This run uses the ASAP7 PDK with modified .lib files. The gates' delay, capacitance and power values were changed, so the results differ from those of the original ASAP7. The other PDK files (.lef, .gds, wire RC) are unchanged.

### config.mk
export PLATFORM = asap7
export DESIGN_NAME = sniff_uart_tx
export DESIGN_NICKNAME = d
export VERILOG_FILES = /design/src/rtl/sniff_uart_tx.sv
export SDC_FILE = /design/constraint.sdc
export NUM_CORES = 1
export LEC_CHECK = 0
export BC_NLDM_LIB_FILES = /design/modified/asap7sc7p5t_AO_RVT_FF_nldm_211120.lib /design/modified/asap7sc7p5t_INVBUF_RVT_FF_nldm_220122.lib /design/modified/asap7sc7p5t_OA_RVT_FF_nldm_211120.lib /design/modified/asap7sc7p5t_SIMPLE_RVT_FF_nldm_211120.lib /design/modified/asap7sc7p5t_SEQ_RVT_FF_nldm_220123.lib
export BUFFER_PORTS_ARGS = -buffer_cell BUFx2_ASAP7_75t_R
export CAP_MARGIN = 40
export CORE_MARGIN = 0.5
export CORE_UTILIZATION = 67
export CORNER = BC
export CTS_CLUSTER_DIAMETER = 30
export DETAILED_ROUTE_END_ITERATION = 7
export PLACE_DENSITY = 0.95
export RECOVER_POWER = 50
export SLEW_MARGIN = 20
export SYNTH_ARGS = -nofsm -noshare
export SYNTH_HDL_FRONTEND = slang
export SYNTH_SLANG_ARGS = --single-unit
### constraint.sdc
# times in ps, capacitances in fF
create_clock -name clk -period 530 [get_ports clk]
set_input_delay 53 -clock clk [delete_from_list [all_inputs] [get_ports clk]]
set_output_delay 53 -clock clk [all_outputs]
set_load 1 [all_outputs]
### src/rtl/sniff_uart_tx.sv
// sniff_uart_tx: FIFO-buffered UART 8N1 transmitter for the sniffer's saved-byte stream.
// Overruns drop the incoming byte and raise a sticky overflow flag; there is no backpressure.
module sniff_uart_tx #(
    parameter int CLKS_PER_BIT = 868,
    parameter int DEPTH        = 16
) (
    input  logic                   clk,
    input  logic                   rst_n,
    input  logic [7:0]             data_in,
    input  logic                   write,
    input  logic                   clear_ovf,
    output logic                   tx,
    output logic                   busy,
    output logic                   fifo_full,
    output logic                   fifo_empty,
    output logic [$clog2(DEPTH):0] level,
    output logic                   overflow
);
    localparam int PTR_W = $clog2(DEPTH);
    localparam int LVL_W = PTR_W + 1;
    localparam int BC_W  = $clog2(CLKS_PER_BIT);

    localparam logic [BC_W-1:0]  BC_LAST  = BC_W'(CLKS_PER_BIT - 1);
    localparam logic [LVL_W-1:0] LVL_FULL = LVL_W'(DEPTH);

    typedef enum logic [1:0] {IDLE, START, DATA, STOP} state_t;

    state_t             state, state_n;
    logic [BC_W-1:0]    bc, bc_n;
    logic [2:0]         bit_idx, bit_n;
    logic [7:0]         shift, shift_n;
    logic [PTR_W-1:0]   rd_ptr, wr_ptr;
    logic [7:0]         mem [DEPTH];
    logic [LVL_W-1:0]   level_n;
    logic               pop, push, drop;
    logic               tx_n, busy_n;

    // NOTE: every signal gets a default before the case so no path leaves a latch behind.
    always_comb begin
        state_n = state;
        bc_n    = bc;
        bit_n   = bit_idx;
        shift_n = shift;
        pop     = 1'b0;

        unique case (state)
            IDLE: begin
                if (!fifo_empty) begin
                    pop     = 1'b1;
                    shift_n = mem[rd_ptr];
                    bc_n    = '0;
                    state_n = START;
                end
            end
            START: begin
                if (bc == BC_LAST) begin
                    bc_n    = '0;
                    bit_n   = '0;
                    state_n = DATA;
                end else begin
                    bc_n = bc + BC_W'(1);
                end
            end
            DATA: begin
                if (bc == BC_LAST) begin
                    bc_n    = '0;
                    shift_n = shift >> 1;
                    if (bit_idx == 3'd7) state_n = STOP;
                    else                 bit_n   = bit_idx + 3'd1;
                end else begin
                    bc_n = bc + BC_W'(1);
                end
            end
            STOP: begin
                if (bc == BC_LAST) begin
                    bc_n = '0;
                    // Chain straight into the next start bit so queued bytes leave gap-free.
                    if (!fifo_empty) begin
                        pop     = 1'b1;
                        shift_n = mem[rd_ptr];
                        state_n = START;
                    end else begin
                        state_n = IDLE;
                    end
                end else begin
                    bc_n = bc + BC_W'(1);
                end
            end
            default: state_n = IDLE;
        endcase

        // tx and busy are derived from next-state values so their registers line up with the FSM.
        unique case (state_n)
            START:   tx_n = 1'b0;
            DATA:    tx_n = shift_n[0];
            default: tx_n = 1'b1;
        endcase
    end

    always_comb begin
        push    = write && (!fifo_full || pop);
        drop    = write && fifo_full && !pop;
        level_n = level;
        unique case ({push, pop})
            2'b10:   level_n = level + LVL_W'(1);
            2'b01:   level_n = level - LVL_W'(1);
            default: level_n = level;
        endcase
        busy_n = (state_n != IDLE) || (level_n != '0);
    end

    // NOTE: the storage array has no reset; pointers and level define which entries are valid.
    always_ff @(posedge clk) begin
        if (rst_n && push) mem[wr_ptr] <= data_in;
    end

    // NOTE: sequential state uses non-blocking assignments only.
    always_ff @(posedge clk) begin
        if (!rst_n) begin
            state      <= IDLE;
            bc         <= '0;
            bit_idx    <= '0;
            shift      <= '0;
            rd_ptr     <= '0;
            wr_ptr     <= '0;
            level      <= '0;
            fifo_full  <= 1'b0;
            fifo_empty <= 1'b1;
            overflow   <= 1'b0;
            tx         <= 1'b1;
            busy       <= 1'b0;
        end else begin
            state      <= state_n;
            bc         <= bc_n;
            bit_idx    <= bit_n;
            shift      <= shift_n;
            if (pop)  rd_ptr <= rd_ptr + PTR_W'(1);
            if (push) wr_ptr <= wr_ptr + PTR_W'(1);
            level      <= level_n;
            fifo_full  <= (level_n == LVL_FULL);
            fifo_empty <= (level_n == '0);
            if (drop)           overflow <= 1'b1;
            else if (clear_ovf) overflow <= 1'b0;
            tx         <= tx_n;
            busy       <= busy_n;
        end
    end

endmodule

### asap7_excerpts/config.mk
# From asap7/config.mk (excerpt)
# A value set with ?= is a default, which the design's own settings replace.
export DONT_USE_CELLS          = *x1p*_ASAP7* *xp*_ASAP7*
export DONT_USE_CELLS          += SDF* ICG*
export IO_PLACER_H             ?= M4
export IO_PLACER_V             ?= M5
export PLACE_DENSITY ?= 0.60
export MIN_ROUTING_LAYER       ?= M2
export MIN_CLK_ROUTING_LAYER   ?= M4
export MAX_ROUTING_LAYER       ?= M7
### asap7_excerpts/tech.lef
# From asap7/lef/asap7_tech_1x_201209.lef (excerpt)
LAYER M1
  TYPE ROUTING ;
  DIRECTION VERTICAL ;
  PITCH 0.036 ;
  WIDTH 0.018 ;
END M1
LAYER M2
  TYPE ROUTING ;
  DIRECTION HORIZONTAL ;
  WIDTH 0.018 ;
  PITCH 0.045 0.036 ;
END M2
LAYER M3
  TYPE ROUTING ;
  DIRECTION VERTICAL ;
  PITCH 0.036 ;
  WIDTH 0.018 ;
END M3
LAYER M4
  TYPE ROUTING ;
  DIRECTION HORIZONTAL ;
  PITCH 0.048 ;
  WIDTH 0.024 ;
END M4
LAYER M5
  TYPE ROUTING ;
  DIRECTION VERTICAL ;
  PITCH 0.048 ;
  WIDTH 0.024 ;
END M5
LAYER M6
  TYPE ROUTING ;
  DIRECTION HORIZONTAL ;
  PITCH 0.064 ;
  WIDTH 0.032 ;
END M6
LAYER M7
  TYPE ROUTING ;
  DIRECTION VERTICAL ;
  PITCH 0.064 ;
  WIDTH 0.032 ;
  TYPE ROUTING ;
  DIRECTION VERTICAL ;
END M7
# From asap7/lef/asap7sc7p5t_28_R_1x_220121a.lef (excerpt)
SITE asap7sc7p5t
  CLASS CORE ;
  SIZE 0.054 BY 0.270 ;
END asap7sc7p5t
### asap7_excerpts/setRC.tcl
# From asap7/setRC.tcl (excerpt)
# Resistance in kohm and capacitance in fF, per um of wire. Final timing uses extracted values instead.
set_layer_rc -layer M2 -resistance 4.62311E-02 -capacitance 1.84542E-01
set_layer_rc -layer M3 -resistance 3.63251E-02 -capacitance 1.53955E-01
set_layer_rc -layer M4 -resistance 2.03083E-02 -capacitance 1.89434E-01
set_layer_rc -layer M5 -resistance 1.93005E-02 -capacitance 1.71593E-01
set_layer_rc -layer M6 -resistance 1.18619E-02 -capacitance 1.76146E-01
set_layer_rc -layer M7 -resistance 1.25311E-02 -capacitance 1.47030E-01
set_wire_rc -signal -resistance 3.23151E-02 -capacitance 1.73323E-01
set_wire_rc -clock -resistance 5.13971E-02 -capacitance 1.44549E-01
### asap7_excerpts/modified/cells.lib
/* Modified .lib (not the original ASAP7 values) */
/* An excerpt, not the whole library; the values are the modified ones that the flow read. It holds,
   for a selection of cell families, the type with the most instances after synthesis of run 1. It
   also covers part of the worst setup path after layout of run 1. Delay tables are given for some
   arcs of that path, cut to the rows and columns near its slews and loads. Of an arc's conditions,
   only those that set its delay on the path are kept. The other tables are samples, cut to their
   first index points. All files have the units and conditions of the first. Other cells, attributes
   and tables are omitted. */
/* /design/modified/asap7sc7p5t_AO_RVT_FF_nldm_211120.lib (modified) */
library (asap7sc7p5t_AO_RVT_FF_nldm_211120) {
  delay_model : table_lookup;
  capacitive_load_unit (1,ff);
  leakage_power_unit : "1pW";
  time_unit : "1ps";
  voltage_unit : "1V";
  input_threshold_pct_fall : 50;
  input_threshold_pct_rise : 50;
  nom_voltage : 0.77;
  output_threshold_pct_fall : 50;
  output_threshold_pct_rise : 50;
  slew_lower_threshold_pct_fall : 10;
  slew_lower_threshold_pct_rise : 10;
  slew_upper_threshold_pct_fall : 90;
  slew_upper_threshold_pct_rise : 90;
  lu_table_template (delay_template_7x7_x1) {
    variable_1 : input_net_transition;
    variable_2 : total_output_net_capacitance;
  }
  cell (AO21x1_ASAP7_75t_R) {
    area : 0.08748;
    leakage_power () {
      value : 68.8927;
    }
    pin (Y) {
      direction : output;
      function : "(A1 * A2) + (B)";
      timing () {
        related_pin : "A1";
        timing_sense : positive_unate;
        timing_type : combinational;
        cell_rise (delay_template_7x7_x1) {
          index_1 ("5, 10, 20");
          index_2 ("0.72, 1.44, 2.88");
          values ( \
            "6.39886, 7.57931, 9.69368", \
            "6.85448, 8.03686, 10.1484", \
            "7.60885, 8.81286, 10.9469" \
          );
        }
      }
    }
    pin (A1) {
      direction : input;
      capacitance : 0.706809;
    }
    pin (A2) {
      direction : input;
      capacitance : 0.722957;
    }
    pin (B) {
      direction : input;
      capacitance : 0.723288;
    }
  }
}
/* /design/modified/asap7sc7p5t_INVBUF_RVT_FF_nldm_220122.lib (modified) */
library (asap7sc7p5t_INVBUF_RVT_FF_nldm_211120) {
  lu_table_template (delay_template_7x7_x1) {
    variable_1 : input_net_transition;
    variable_2 : total_output_net_capacitance;
  }
  cell (BUFx2_ASAP7_75t_R) {
    area : 0.0729;
    leakage_power () {
      value : 91.3275;
    }
    pin (Y) {
      direction : output;
      function : "A";
      timing () {
        related_pin : "A";
        timing_sense : positive_unate;
        timing_type : combinational;
        cell_rise (delay_template_7x7_x1) {
          index_1 ("5, 10");
          index_2 ("11.52, 23.04, 46.08, 92.16");
          values ( \
            "22.4157, 35.0773, 60.3031, 110.684", \
            "23.6916, 36.3497, 61.5723, 111.96" \
          );
        }
      }
    }
    pin (A) {
      direction : input;
      capacitance : 0.807859;
    }
  }
  cell (INVx1_ASAP7_75t_R) {
    area : 0.04374;
    leakage_power () {
      value : 48.9243;
    }
    pin (Y) {
      direction : output;
      function : "!A";
      timing () {
        related_pin : "A";
        timing_sense : negative_unate;
        timing_type : combinational;
        cell_fall (delay_template_7x7_x1) {
          index_1 ("80, 160");
          index_2 ("5.76, 11.52, 23.04");
          values ( \
            "32.4205, 48.2618, 72.9062", \
            "41.7178, 63.1889, 95.2324" \
          );
        }
      }
    }
    pin (A) {
      direction : input;
      capacitance : 0.779436;
    }
  }
}
/* /design/modified/asap7sc7p5t_OA_RVT_FF_nldm_211120.lib (modified) */
library (asap7sc7p5t_OA_RVT_FF_nldm_211120) {
  lu_table_template (delay_template_7x7_x1) {
    variable_1 : input_net_transition;
    variable_2 : total_output_net_capacitance;
  }
  power_lut_template (power_template_7x7_x1) {
    variable_1 : input_transition_time;
    variable_2 : total_output_net_capacitance;
  }
  cell (OA21x2_ASAP7_75t_R) {
    area : 0.10206;
    leakage_power () {
      value : 129.048;
    }
    pin (Y) {
      direction : output;
      function : "(A1 * B) + (A2 * B)";
      timing () {
        related_pin : "B";
        timing_sense : positive_unate;
        timing_type : combinational;
        when : "(A1 * !A2)";
        cell_rise (delay_template_7x7_x1) {
          index_1 ("10, 20");
          index_2 ("1.44, 2.88");
          values ( \
            "12.1685, 13.9785", \
            "13.4414, 15.2489" \
          );
        }
      }
      internal_power () {
        related_pin : "B";
        when : "(!A1 * A2)";
        rise_power (power_template_7x7_x1) {
          index_1 ("5, 10");
          index_2 ("1.44, 2.88");
          values ( \
            "0.252054, 0.263718", \
            "0.245205, 0.256095" \
          );
        }
      }
    }
    pin (A1) {
      direction : input;
      capacitance : 0.766763;
    }
    pin (A2) {
      direction : input;
      capacitance : 0.804128;
    }
    pin (B) {
      direction : input;
      capacitance : 0.789038;
    }
  }
}
/* /design/modified/asap7sc7p5t_SIMPLE_RVT_FF_nldm_211120.lib (modified) */
library (asap7sc7p5t_SIMPLE_RVT_FF_nldm_250407) {
  lu_table_template (delay_template_7x7) {
    variable_1 : input_net_transition;
    variable_2 : total_output_net_capacitance;
  }
  power_lut_template (power_template_7x7) {
    variable_1 : input_transition_time;
    variable_2 : total_output_net_capacitance;
  }
  cell (AND3x1_ASAP7_75t_R) {
    area : 0.08748;
    cell_leakage_power : 95.4338;
    leakage_power () {
      value : 95.4338;
    }
    pin (Y) {
      direction : output;
      function : "(A * B * C)";
      timing () {
        related_pin : "A";
        timing_sense : positive_unate;
        timing_type : combinational;
        cell_rise (delay_template_7x7) {
          index_1 ("5, 10");
          index_2 ("0.72, 1.44, 2.88");
          values ( \
            "9.29995, 10.8114, 13.3924", \
            "10.0414, 11.5444, 14.1214" \
          );
        }
      }
    }
    pin (A) {
      direction : input;
      capacitance : 0.862385;
    }
    pin (B) {
      direction : input;
      capacitance : 0.80843;
    }
    pin (C) {
      direction : input;
      capacitance : 0.85195;
    }
  }
  cell (FAx1_ASAP7_75t_R) {
    area : 0.20412;
    cell_leakage_power : 226.871;
    leakage_power () {
      value : 226.871;
    }
    pin (CON) {
      direction : output;
      function : "(!A * !B) + (!A * !CI) + (!B * !CI)";
      timing () {
        related_pin : "A";
        timing_sense : negative_unate;
        timing_type : combinational;
        cell_rise (delay_template_7x7) {
          index_1 ("5, 10");
          index_2 ("0.72, 1.44");
          values ( \
            "7.44443, 9.44778", \
            "8.16221, 10.1723" \
          );
        }
      }
    }
    pin (SN) {
      direction : output;
      function : "(A * B * !CI) + (A * !B * CI) + (!A * B * CI) + (!A * !B * !CI)";
    }
    pin (A) {
      direction : input;
      capacitance : 2.28847;
    }
    pin (B) {
      direction : input;
      capacitance : 2.51102;
    }
    pin (CI) {
      direction : input;
      capacitance : 1.84944;
    }
  }
  cell (NAND2x1_ASAP7_75t_R) {
    area : 0.08748;
    cell_leakage_power : 60.6089;
    leakage_power () {
      value : 60.6089;
    }
    pin (Y) {
      direction : output;
      function : "(!A) + (!B)";
      timing () {
        related_pin : "B";
        timing_sense : negative_unate;
        timing_type : combinational;
        cell_rise (delay_template_7x7) {
          index_1 ("20, 40, 80");
          index_2 ("0.72, 1.44, 2.88");
          values ( \
            "7.83604, 10.0152, 13.4665", \
            "10.3972, 13.2522, 17.7831", \
            "14.2347, 17.994, 23.9337" \
          );
        }
      }
      internal_power () {
        related_pin : "B";
        rise_power (power_template_7x7) {
          index_1 ("5, 10");
          index_2 ("0.72, 1.44, 2.88");
          values ( \
            "0.365179, 0.399258, 0.430441", \
            "0.333065, 0.362632, 0.397024" \
          );
        }
      }
    }
    pin (A) {
      direction : input;
      capacitance : 1.33794;
    }
    pin (B) {
      direction : input;
      capacitance : 1.33988;
    }
  }
  cell (NOR2x1_ASAP7_75t_R) {
    area : 0.08748;
    cell_leakage_power : 61.4697;
    leakage_power () {
      value : 61.4697;
    }
    pin (Y) {
      direction : output;
      function : "(!A * !B)";
      timing () {
        related_pin : "A";
        timing_sense : negative_unate;
        timing_type : combinational;
        cell_rise (delay_template_7x7) {
          index_1 ("5, 10");
          index_2 ("0.72, 1.44");
          values ( \
            "3.43221, 4.3878", \
            "4.04871, 5.0348" \
          );
        }
      }
    }
    pin (A) {
      direction : input;
      capacitance : 1.63416;
    }
    pin (B) {
      direction : input;
      capacitance : 1.65629;
    }
  }
  cell (OR3x1_ASAP7_75t_R) {
    area : 0.08748;
    cell_leakage_power : 100.473;
    leakage_power () {
      value : 100.473;
    }
    pin (Y) {
      direction : output;
      function : "(A) + (B) + (C)";
    }
    pin (A) {
      direction : input;
      capacitance : 0.889025;
    }
    pin (B) {
      direction : input;
      capacitance : 0.833934;
    }
    pin (C) {
      direction : input;
      capacitance : 0.878924;
    }
  }
  cell (OR5x1_ASAP7_75t_R) {
    area : 0.11664;
    pin (Y) {
      direction : output;
      function : "(A) + (B) + (C) + (D) + (E)";
      timing () {
        related_pin : "C";
        timing_sense : positive_unate;
        timing_type : combinational;
        cell_fall (delay_template_7x7) {
          index_1 ("40, 80, 160");
          index_2 ("11.52, 23.04, 46.08");
          values ( \
            "43.1663, 60.6397, 94.809", \
            "46.7994, 64.3514, 98.5606", \
            "52.5116, 70.2016, 104.606" \
          );
        }
      }
    }
    pin (A) {
      direction : input;
      capacitance : 0.771582;
    }
    pin (B) {
      direction : input;
      capacitance : 0.71057;
    }
    pin (C) {
      direction : input;
      capacitance : 0.707845;
    }
    pin (D) {
      direction : input;
      capacitance : 0.708397;
    }
    pin (E) {
      direction : input;
      capacitance : 0.763843;
    }
  }
  cell (XNOR2x2_ASAP7_75t_R) {
    area : 0.16038;
    cell_leakage_power : 152.821;
    leakage_power () {
      value : 152.821;
    }
    pin (Y) {
      direction : output;
      function : "(A * B) + (!A * !B)";
      timing () {
        related_pin : "A";
        timing_sense : non_unate;
        timing_type : combinational;
        cell_rise (delay_template_7x7) {
          index_1 ("5, 10");
          index_2 ("1.44, 2.88");
          values ( \
            "10.7824, 11.9614", \
            "11.3832, 12.565" \
          );
        }
      }
    }
    pin (A) {
      direction : input;
      capacitance : 1.59089;
    }
    pin (B) {
      direction : input;
      capacitance : 1.49108;
    }
  }
}
/* /design/modified/asap7sc7p5t_SEQ_RVT_FF_nldm_220123.lib (modified) */
library (asap7sc7p5t_SEQ_RVT_FF_nldm_220123) {
  lu_table_template (delay_template_7x7) {
    variable_1 : input_net_transition;
    variable_2 : total_output_net_capacitance;
  }
  power_lut_template (passive_power_template_7x1) {
    variable_1 : input_transition_time;
  }
  cell (DFFHQNx1_ASAP7_75t_R) {
    area : 0.2916;
    leakage_power () {
      value : 203.442;
    }
    pin (QN) {
      direction : output;
      function : "IQN";
      timing () {
        related_pin : "CLK";
        timing_sense : non_unate;
        timing_type : rising_edge;
        cell_rise (delay_template_7x7) {
          index_1 ("5, 10, 20");
          index_2 ("0.72, 1.44");
          values ( \
            "17.215, 18.914", \
            "18.0172, 19.6958", \
            "19.3248, 21.0248" \
          );
        }
      }
    }
    pin (CLK) {
      direction : input;
      capacitance : 0.605532;
      internal_power () {
        when : "(!D * !QN)";
        fall_power (passive_power_template_7x1) {
          index_1 ("5, 10");
          values ( \
            "0.554753, 0.550275" \
          );
        }
      }
    }
    pin (D) {
      direction : input;
      capacitance : 0.720766;
    }
    ff (IQN,IQNN) {
      clocked_on : "CLK";
      next_state : "!D";
    }
  }
}
(results with the modified .lib)
After elaboration in Yosys (flattened, before gate mapping)
Memory sizes are Yosys's and may differ from the RTL's. A register that Yosys moved wholly into a read port is not among the register bits.
Cells that the tools add are included.
Storage, ports and cells
  memory bits (writable): 128
  output and inout bits: 10
  flip-flop bits (word level): 41
  input port bits: 12
  memories: 1
  bits in latches: 0
  word-level logic and storage cells: 82
  bits in read-only memories: 0
Memories
  mem: words 16, width 8, rd ports 1, clocked after Yosys merged registers in 1, write ports 1, line 33  | logic [7:0] mem [DEPTH];
Operators by class
  divide/modulo/power cells: 0
  reduce and logical (&&, ||, !) cells: 18
  multipliers: 0
  order comparisons: 0
  $add $sub $neg: 6
  muxes and demuxes: 29
  equality and inequality tests: 15
  shift operators: 0
  bitwise operators: 0
Operators by type and width (number)
  $mux W8: 3
  $pmux W8 S3: 1
  $mux W10: 2
  $pmux W10 S2: 1
  $add A10 B1 Y10 const B: 1
  $eq A10 B10 Y1 const B: 1
  $mux W2: 5
  $ne A2 B2 Y1 const B: 5
  $pmux W5 S2: 1
  $mux W3: 3
  $add A4 B1 Y4 const B: 2
  $eq A2 B2 Y1 const B: 4
  $mux W4: 2
  $pmux W2 S4: 1
  $mux W1: 7
  $eq A2 B1 Y1 const B: 3
  $pmux W3 S2: 1
  $reduce_bool A2 Y1: 3
  $add A5 B1 Y5 const B: 1
  $eq A5 B5 Y1 const B: 1
  $logic_not A5 Y1: 1
  $reduce_bool A5 Y1: 1
  $sub A5 B1 Y5 const B: 1
  $logic_and A1 B1 Y1: 4
  10 further kinds: 13

Depth between registers and ports, before layout
Gate-level depths: netlist of run 1.
  depth after elaboration: 9
  depth in mapped cells: 12

Least setup slack after synthesis of run 1
Ideal clock, no wire load.
  path type: input to register
  start: input port rst_n
  end: memory mem[14][5]
  arrival: 183.1 ps
  data required time: 522.4 ps
  slack: 339.3 ps
  library setup time: 7.6 ps
  cell stages on the path: 7
  path through: BUFx2 INVx1 OR5x1 BUFx6f BUFx12f NAND2x1 OA21x2
Between the ends
  word-level cells in the longest chain between the ends: 3
Ends and longest elaborated chain
  from (decl): line 8  | input logic rst_n,
  $logic_and A1 B1 Y1: line 114  | if (rst_n && push) mem[wr_ptr] <= data_in;
  $mux W1: line 114
  $mux W1 (implied by the code): line 114
  to (decl): line 33
No other way between the ends.

Worst setup path after layout of run 1
  start: input port rst_n
  end: memory mem[14][4]
The elaborated chain is that of the path after synthesis.

Cells and area after synthesis of run 1, for the excerpt's cell types
Cells by type
  DFFHQNx1: number 173, total area 50.447 um2
  NAND2x1: number 145, total area 12.685 um2
  INVx1: number 95, total area 4.155 um2
  OA21x2: number 81, total area 8.267 um2
  AO21x1: number 81, total area 7.086 um2
  NOR2x1: number 81, total area 7.086 um2
  BUFx2: number 46, total area 3.353 um2
  OR3x1: number 42, total area 3.674 um2
  AND3x1: number 29, total area 2.537 um2
  XNOR2x2: number 9, total area 1.443 um2
  OR5x1: number 4, total area 0.467 um2
  FAx1: number 1, total area 0.204 um2
  other types (23): number 197, total area 24.261 um2
  total: number 984, total area 125.665 um2

Slew, load and delay along the final worst setup path of run 1
With extracted wires. A load is pins plus wire; the timer also models wire resistance, so a delay can differ from the table's value at that load.
Start of the path
  path type: input to register
  input arrival: 53.0 ps
Arc by arc
  BUFx2: arc A->Y, edges rise->rise, input wire delay 0.0 ps, input slew 0.1 ps, load capacitance 45.71 fF, cell delay 52.7 ps, arrival at the output 105.7 ps
  INVx1: arc A->Y, edges rise->fall, input wire delay 6.7 ps, input slew 127.7 ps, load capacitance 15.52 fF, cell delay 66.2 ps, arrival at the output 178.6 ps
  OR5x1: arc C->Y, edges fall->fall, input wire delay 2.2 ps, input slew 96.1 ps, load capacitance 18.76 fF, cell delay 56.7 ps, arrival at the output 237.5 ps
  NAND2x1: arc B->Y, edges fall->rise, input wire delay 3.9 ps, input slew 70.4 ps, load capacitance 1.21 fF, cell delay 15.7 ps, arrival at the output 257.0 ps
  OA21x2: arc B->Y, edges rise->rise, input wire delay 0.2 ps, input slew 17.6 ps, load capacitance 0.99 fF, cell delay 12.5 ps, arrival at the output 269.8 ps
End of the path
  arrival: 269.9 ps
  data required time: 578.8 ps
  slack: 308.9 ps

(results with the modified .lib)
==> flow_summary.ini, run 1 <==
[detailed_routing]
ant_nets = 0
drc = 0
vias = 8274
drt_iter0_drc = 244
drt_first_pass_iters = 4
routed_wl_mm = 2.163
via_per_inst = 7.776
wl_per_cell_um = 2.033

[worst_setup_path]
r2r_cells = 7
critPathLaunchType = input port
crit_fanout = 46
cp-endpoint = mem[14][4]$_DFFE_PP_
cpPeakStageDelay_ps = 66
crit_path_cell_trace = BUFx2 -> INVx1 -> OR5x1 -> NAND2x1 -> OA21x2
r2r_end = shift[6]$_SDFFE_PN0P_
crit_arrival_ps = 270
cp-end-kind = flop
path_class = input port to flop
cp.required_ps = 579
reg2reg_slack_ps = 311
worstSetupStartpoint = rst_n
cp_slowest_cell = INVx1

[power_and_ir_drop]
pwr-share-clk_pct = 24.9
p_seq_share_pct = 35.9
p_per_area_nw_per_um2 = 12830
pwr-share-comb_pct = 39.2
p_leak_nw = 99.35
netSwitchingFraction_pct = 38.45
internal_power_mw = 1.010
fin_total_pwr_mw = 1.641
p_sw_uw = 631.1
ir_worst_vdd_v = 0.003917

[yosys]
synth_seq_cells = 173
yosysWarnings = 1
yosys.area.top_type = DFFHQNx1
seq_area_frac_synth_pct = 40.14
ys_types = 35
yosys-top-cells-area = DFFHQNx1, NAND2x1, OA21x2
synthCells = 984
syn_nets = 997
syn_area_um2 = 125.7
post_synth.cell_area_avg_um2 = 0.1277
netlist.area_leader.share_pct = 40.14

[clocking]
postCtsHoldBufs = 0
ctsLongestPathBuffers = 2
cts_inserted_buffers = 17
cts_tree = done
path_clk_slew_ps = 12
cts_resized = 0
clockRootBuffer = BUFx4
clk_latency_ps = 61
h-tree-depth = 4
cts_setup_buffers = 0
cts_sinks = 173

[grt]
grt_pass1_wl_mm = 3.464
grt_pass1_vias = 7286
grt-ovfl-total = 0
grt.total_usage_pct = 12.63
grt_max_degree = 47

[worst_hold_path]
hold_path_class = input port to flop

[run]
maxCapViolCount = 0

[placement]
port_buffers = 21
dp_worst_setup_slack_ps = 251.9
place_inst = 1032
dp_hpwl_mm = 1.383
post_dp_cell_area_um2 = 123.9
place_congestion = 0.5707

[finish]
nFillCells = 839
antenna_cells = 0
fin_util_pct = 69.63
drive_above_1_share_pct = 25.31
postLayoutCellArea_um2 = 127.9
multi_input_area_um2 = 62.39
nNetsFinal = 964
regArea_um2 = 50.46
fin_cells = 1064
area_delta_synth_final_pct = 1.798

[sta]
maxSlewViolCount = 0
fin_skew_ps = 6.121
whs_ps = 13.28
fmax_mhz = 4522
setup_viol = 0
finalSetupTns_ps = 0
timing.final.crit_share_pct = 41.72
worst_slew_pin_slew_ps = 131.3
relSlewSlack_pct = 58.97
rsz0062_at_grt = no
period_needed_ps = 221.1
hold_viol = 0
worst_slack_ps = 308.9

[floorplan]
start_util_pct = 68.40
ios = 22
fp.dieW_um = 14.70
rows = 50
die-area_um2 = 215.9
die_y_um = 14.70
fp.coreArea_um2 = 183.7

[status]
outcome = complete, no violations
[sequential cells by signal, summed over array words and instances (netlist names), named ones only]
signal / flops
shift: 8
fifo_empty: 1
busy: 1
overflow: 1
bit_idx: 3
mem: 128
state: 2
bc: 10
rd_ptr: 4
tx: 1
wr_ptr: 4
level: 5
fifo_full: 1
[cell type report]
cell class | count | share of cell area (%)
clock buffers | 22 | 3.408
clock inverters | 10 | 0.5585
inverters | 97 | 3.328
multi-input cells | 636 | 48.77
flip-flops and latches | 173 | 39.45
well taps | 100 | 2.279
repair buffers | 26 | 2.211
[placed cells by master (no fill, tap or decap), types with 2 or more instances in the layout]
master	netlist	layout
OR4x1	12	12
AND4x1	12	12
OR5x1	4	4
BUFx10	0	16
OAI22x1	2	2
OAI21x1	17	17
AND3x1	29	29
XNOR2x2	9	9
AO21x1	81	81
INVx4	0	2
XOR2x2	3	3
NAND3x1	2	2
AND2x2	21	21
BUFx24	0	2
AO32x1	4	4
OR2x2	2	2
OA211x2	67	67
NAND2x1	145	145
OA31x2	2	2
BUFx2	46	22
OA21x2	81	81
INVx1	95	99
NOR2x1	81	81
AND5x1	2	8
AOI211x1	3	3
INVx3	0	4
OR3x1	42	42
AOI21x1	4	4
BUFx8	0	3
DFFHQNx1	173	172
AO221x1	2	2
[synth_stat cells]
| cell | count |
|---|---|
| DFFHQNx1 | 173 |
| NAND2x1 | 145 |
| INVx1 | 95 |
| AO21x1 | 81 |
| NOR2x1 | 81 |
| OA21x2 | 81 |
| OA211x2 | 67 |
| BUFx2 | 46 |
| OR3x1 | 42 |
| AND3x1 | 29 |
| AND2x2 | 21 |
| OAI21x1 | 17 |
| BUFx3 | 15 |
| AND4x1 | 12 |
| OR4x1 | 12 |
| BUFx6f | 10 |
| XNOR2x2 | 9 |
| AND5x2 | 7 |
| AO32x1 | 4 |
| AOI21x1 | 4 |
| BUFx12f | 4 |
| OR5x1 | 4 |
| AOI211x1 | 3 |
| XOR2x2 | 3 |
| AND5x1 | 2 |
| AO221x1 | 2 |
| BUFx4f | 2 |
| INVx2 | 2 |
| NAND3x1 | 2 |
| OA31x2 | 2 |
| OAI22x1 | 2 |
| OR2x2 | 2 |
| BUFx4 | 1 |
| FAx1 | 1 |
| OA222x2 | 1 |
[cells by family after synthesis]
family	synth area share (%)
AND/OR/NAND/NOR	26.66
AO/OA/AOI/OAI	22.13
buffers and inverters	9.375
flip-flops	40.14
XOR/XNOR	1.532
adder cells (fa/ha/maj)	0.1624
[worst max-delay path: cells and delay by family]
family	cells	cell delay, ps
AND/OR/NAND/NOR	2	72
AO/OA/AOI/OAI	1	13
buffers and inverters	2	119
[layer usage]
metal  up-vias  track usage, %  part of all wire (%)  routed length [um]
M7           -               0                     0                   0
M6           0               0                 0.046                   1
M5           3           2.963                   1.8                  40
M4          53           2.272                    11                 241
M3         514           26.08                    51                1097
M2        4471           30.10                    36                 783
M1        3233               -                     -                   -
[worst min path at each step]
stage | slack, ps | endpoint | from | cells after the start
floorplan | 21 | bit_idx[0]$_SDFFE_PN0P_ | bit_idx[0]$_SDFFE_PN0P_ | 1
detailed placement | 22 | bit_idx[0]$_SDFFE_PN0P_ | bit_idx[0]$_SDFFE_PN0P_ | 1
global route | 11 | overflow$_SDFFE_PN0P_ | clear_ovf | 4
finish | 13 | overflow$_SDFFE_PN0P_ | clear_ovf | 4
CTS | 13 | overflow$_SDFFE_PN0P_ | clear_ovf | 4
global placement | 22 | bit_idx[0]$_SDFFE_PN0P_ | bit_idx[0]$_SDFFE_PN0P_ | 1
[power by group through the flow]
stage | Clock [mW] | Sequential (mW) | Combinational, mW
floorplan | 0 | 0.579 | 0.601
global placement | 0 | 0.636 | 0.582
detailed placement | 0 | 0.600 | 0.640
CTS | 0.410 | 0.589 | 0.643
global route | 0.424 | 0.594 | 0.666
finish | 0.409 | 0.589 | 0.644
No activity file was read; power rests on OpenSTA's default activity.
==> inputs of run 2 (changes only) <==
--- a/config.mk
+++ b/config.mk
@@ -9,11 +9,11 @@
 export BUFFER_PORTS_ARGS = -buffer_cell BUFx2_ASAP7_75t_R
 export CAP_MARGIN = 40
 export CORE_MARGIN = 0.5
-export CORE_UTILIZATION = 67
+export CORE_UTILIZATION = 56
 export CORNER = BC
 export CTS_CLUSTER_DIAMETER = 30
 export DETAILED_ROUTE_END_ITERATION = 7
-export PLACE_DENSITY = 0.95
+export PLACE_DENSITY = 0.88
 export RECOVER_POWER = 50
 export SLEW_MARGIN = 20
 export SYNTH_ARGS = -nofsm -noshare
==> constraint.sdc (replaced) <==
# times in ps, capacitances in fF
create_clock -name clk -period 200 [get_ports clk]
set_input_delay 20 -clock clk [delete_from_list [all_inputs] [get_ports clk]]
set_output_delay 20 -clock clk [all_outputs]
set_load 1 [all_outputs]
(results with the modified .lib)
==> run 2 against run 1 <==
  * Register-to-register slack worse by 300 ps
  * Worst hold slack got worse by 10 ps
  * Design area grew 4.7%
  * Sequential share of layout area fell by 1.8 points
  * Wire length is 12% higher
  * Clock skew increased by 0.77 ps
  * Clock power grew to 3.0 times the previous value
  * Die area increased by 18%
  * First-iteration DRC count is 30% lower
==> flow_summary.ini, run 2 (synthesis gave the netlist of run 1 again) <==
[finish]
drive_above_1_share_pct = 29.75
final_common_cell = DFFHQNx1
top_register = mem
nNetsFinal = 1015
antenna_cells = 0
fin_cells = 1125
nFillCells = 1025
multi_input_area_um2 = 63.44
area_delta_synth_final_pct = 6.602
regArea_um2 = 50.45
top_regs = mem: 128 flops, bc: 10 flops, shift: 8 flops
largest_reg_flops = 128
final_cell_mix = DFFHQNx1, NAND2x1, INVx1

[detailed_routing]
dr_wl_m3_mm = 1.214
ant_nets = 0
route.m4.wl_um = 271
drc = 0
drt_first_pass_iters = 4
wl_per_cell_um = 2.145
vias = 8587
m2Wirelength_um = 879
drt_iter0_drc = 171
via_per_inst = 7.633
routed_wl_mm = 2.413

[sta]
rsz0062_at_grt = no
worst_slew_pin_slew_ps = 108.2
timing.final.crit_share_pct = 93.36
setup_viol = 0
finalSetupTns_ps = 0
maxSlewViolCount = 0
fin_skew_ps = 6.888
hold_viol = 0
relSlewSlack_pct = 66.19
period_needed_ps = 186.7
fmax_mhz = 5356

[floorplan]
ios = 22
die_y_um = 15.98
fp.dieW_um = 15.98
die-area_um2 = 255.4
fp.coreArea_um2 = 221.3
rows = 55
start_util_pct = 56.78

[clocking]
ctsLongestPathBuffers = 2
path_clk_slew_ps = 13
postCtsHoldBufs = 31
cts_setup_buffers = 0
clockRootBuffer = BUFx4
cts_sinks = 173
cts_resized = 0
cts_tree = done
clk_latency_ps = 61
cts_inserted_buffers = 17
h-tree-depth = 4

[placement]
place_inst = 1062
port_buffers = 21
dp_hpwl_mm = 1.433
place_congestion = 0.5641

[run]
maxCapViolCount = 0

[worst_setup_path]
crit_path_cell_trace = BUFx3 -> NAND2x1 -> OA211x2 -> OR3x1 -> AND3x1 -> OR3x1 -> AO21x1 -> AND3x1
cp-end-kind = flop
worst-path-stages = 8
r2r_end = shift[5]$_SDFFE_PN0P_
cpPeakStageDelay_ps = 38
path_class = flop to flop
crit_arrival_ps = 241
r2r_cells = 8
cp.required_ps = 255
path_buf_inv = 1
critPathLaunchType = flop
cp_top_family = simple AND/OR/NAND/NOR gates
reg2reg_slack_ps = 13
crit_fanout = 38
cp_slowest_cell = BUFx3

[worst_hold_path]
min_from = rst_n
whs_endpoint = wr_ptr[2]$_SDFFE_PN0P_
hold_path_class = input port to flop
whs_path_depth = 4

[grt]
grt-ovfl-total = 0
grt.total_usage_pct = 11.40
grt_pass1_wl_mm = 3.798
grt_max_degree = 39
grt_pass1_vias = 7667

[power_and_ir_drop]
p_leak_nw = 102.7
p_per_area_nw_per_um2 = 33540
ir_worst_vdd_v = 0.009842

[status]
outcome = complete, no violations
-- run 2: area by class of cell --
cell class	count	area share [%]
clock buffers	22	3.603
well taps	110	2.394
inverters	97	3.178
repair buffers	77	4.495
clock inverters	10	1.317
flip-flops and latches	173	37.66
multi-input cells	636	47.36
-- run 2: worst max path at each step --
stage	startpoint	to	slack [ps]
after floorplan	state[1]$_SDFF_PN0_	busy$_SDFF_PN0_	17
after global placement	bc[8]$_SDFFE_PN0P_	mem[8][7]$_DFFE_PP_	27
after detailed placement	state[1]$_SDFF_PN0_	busy$_SDFF_PN0_	25
after CTS	bc[8]$_SDFFE_PN0P_	mem[12][4]$_DFFE_PP_	22
after global routing	flop	shift[6]$_SDFFE_PN0P_	10
final	flop	shift[5]$_SDFFE_PN0P_	13
-- run 2: worst min-delay path: stages --
cell and delay [ps]:
BUFx2 9, BUFx2 16, BUFx2 15, AND3x1 6
-- run 2: per-layer routing --
metal | share of wire (%) | GRT usage, % | up-vias
M1 | - | - | 3335
M2 | 36 | 27.14 | 4662
M3 | 50 | 23.58 | 533
M4 | 11 | 2.302 | 57
M5 | 2.0 | 2.384 | 0
M6 | 0 | 0 | 0
M7 | 0 | 0 | -
-- run 2: report_power, final --
part / internal [mW] / switching, mW / total, mW / leakage (nW)
combinational: 0.889 / 0.854 / 1.74 / 64.3
sequential: 1.28 / 0.255 / 1.54 / 32.4
clock: 0.570 / 0.641 / 1.21 / 5.96
-- run 2: metrics by stage --
step                      hold WS, ps  cell area (um2)  util (%)  power [mW]  setup WS (ps)
after CTS                       3.513            134.1     60.60       4.493          21.92
final                           3.198            134.0     60.53       4.493          13.28
after global routing            1.570            134.0     60.53       4.600          9.584
after detailed placement        22.05            125.3     56.60       3.282          24.59
after floorplan                 21.02            125.7         -       3.125          17.16
after global placement          21.89            125.3     56.60       3.266          27.45
==> inputs of run 3 (changes only) <==
--- a/config.mk
+++ b/config.mk
@@ -9,11 +9,11 @@
 export BUFFER_PORTS_ARGS = -buffer_cell BUFx2_ASAP7_75t_R
 export CAP_MARGIN = 40
 export CORE_MARGIN = 0.5
-export CORE_UTILIZATION = 56
+export CORE_UTILIZATION = 30
 export CORNER = BC
 export CTS_CLUSTER_DIAMETER = 30
 export DETAILED_ROUTE_END_ITERATION = 7
-export PLACE_DENSITY = 0.88
+export PLACE_DENSITY_LB_ADDON = 0.08
 export RECOVER_POWER = 50
 export SLEW_MARGIN = 20
 export SYNTH_ARGS = -nofsm -noshare
(results with the modified .lib)
==> run 3 against run 2 <==
  * Critical path depth unchanged
  * Sequential share of layout area up 0.16 points
  * Critical endpoint is now mem[10][1]$_DFFE_PP_
  * Clock skew down 0.18 ps
  * Largest cell class unchanged
==> flow_summary.ini, run 3 (synthesis gave the netlist of run 1 again) <==
[detailed_routing]
drt_first_pass_iters = 4
m2Wirelength_mm = 1.305
routed_wl_mm = 2.887
drt_iter0_drc = 171
drc = 0
dr_wl_m3_mm = 1.457
vias = 8364
route.m4.wl_um = 76
ant_nets = 0
wl_per_cell_um = 2.470
via_per_inst = 7.155

[sta]
finalSetupTns_ps = 0
fin_skew_ps = 6.707
setup_viol = 0
relSlewSlack_pct = 70.48
worst_slack_ps = 14.71
rsz0062_at_grt = no
fmax_mhz = 5397
maxSlewViolCount = 0
period_needed_ps = 185.3
hold_viol = 0
timing.final.crit_share_pct = 92.65
worst_slew_pin_slew_ps = 94.47

[grt]
grt-ovfl-total = 0
grt_pass1_vias = 7472
busiest_layer = M2
grt_use_m3_pct = 16.10
m4_usage_pct = 1.349
use_m2_pct = 18.47
grt_max_degree = 38
grt_pass1_wl_mm = 4.304
grt.total_usage_pct = 7.795

[status]
outcome = complete, no violations

[placement]
place_congestion = 0.5305
port_buffers = 21
dp_hpwl_mm = 1.766
dp_worst_setup_slack_ps = 22.69

[floorplan]
start_util_pct = 30.40
fp.coreArea_um2 = 413.3
fp.dieW_um = 21.47
ios = 22
rows = 75
die_y_um = 21.47
die-area_um2 = 460.8

[worst_setup_path]
cp_top_family = simple AND/OR/NAND/NOR gates
cpPeakStageDelay_ps = 25
cp-end-kind = flop
path_class = flop to flop
critPathLaunchType = flop
crit_fanout = 16
cp_slowest_cell = BUFx2
cp.required_ps = 254
crit_arrival_ps = 239
path_buf_inv = 2
crit_path_cell_trace = INVx1 -> AND4x1 -> AOI21x1 -> AO21x1 -> OR5x1 -> BUFx2 -> NAND2x1 -> OA21x2
reg2reg_slack_ps = 15

[worst_hold_path]
hold_path_class = input port to flop

[finish]
top_regs = mem: 128 flops, bc: 10 flops, shift: 8 flops
final_cell_mix = DFFHQNx1, NAND2x1, INVx1
nFillCells = 1989
top_register = mem
regArea_um2 = 50.45
nNetsFinal = 1019
multi_input_area_um2 = 62.39
largest_reg_flops = 128
antenna_cells = 0
area_delta_synth_final_pct = 6.138
drive_above_1_share_pct = 29.44
final_common_cell = DFFHQNx1

[run]
maxCapViolCount = 0

[power_and_ir_drop]
p_leak_nw = 102.9
p_per_area_nw_per_um2 = 33290
fin_total_pwr_mw = 4.440
ir_worst_vdd_v = 0.006965

[clocking]
cts_sinks = 173
cts_tree = done
clk_latency_ps = 63
path_clk_slew_ps = 12
ctsLongestPathBuffers = 2
cts_inserted_buffers = 17
clockRootBuffer = BUFx4
cts_resized = 0
h-tree-depth = 4
run 3: what timing repair did:
item / 4_1_cts / 5_1_grt
hold endpoints to repair: 134 / 0
hold buffers: 30 / 0
setup endpoints to repair: 0 / 0
setup buffers: 0 / 0
run 3: worst paths after layout:
check / startpoint / endpoint / cells past startpoint
worst min register to register: bit_idx[0]$_SDFFE_PN0P_ / bit_idx[0]$_SDFFE_PN0P_ / 1
worst max-delay path: bc[8]$_SDFFE_PN0P_ / mem[10][1]$_DFFE_PP_ / 8
worst max register to register: bc[8]$_SDFFE_PN0P_ / mem[10][1]$_DFFE_PP_ / 8
worst min-delay path: rst_n / fifo_empty$_SDFF_PN1_ / 3
run 3: stage by stage:
step	utilization (%)	cell area [um2]	cells	hold WS (ps)
2_1_floorplan	-	125.7	984	21.02
3_3_place_gp	30.79	127.3	1107	22.35
3_5_place_dp	30.79	127.3	1107	21.82
4_1_cts	32.59	134.7	1169	1.670
5_1_grt	32.27	133.4	1169	1.211
6_report	32.27	133.4	1169	2.674
run 3: worst min-delay path, cell delays in order:
cell and delay (ps):
BUFx2 17, BUFx6f 21, OAI21x1 6
run 3: area by class of cell:
class,instances,share of cell area (%)
clock buffers,21,3.247
clock inverters,11,0.6777
inverters,97,3.192
multi-input cells,636,46.78
flip-flops and latches,173,37.82
well taps,150,3.279
repair buffers,81,5.007
run 3: per-layer routing:
layer | up-vias | share of wire, %
M2 | 4773 | 45
M6 | 0 | 0
M3 | 199 | 50
M4 | 48 | 2.6
M1 | 3344 | -
M5 | 0 | 1.7
M7 | - | 0
run 3: power by group:
group	total, mW	switching, mW	internal (mW)
Combinational	1.77	0.869	0.898
Clock	1.14	0.628	0.510
Sequential	1.54	0.251	1.28
Total	4.44	1.75	2.69
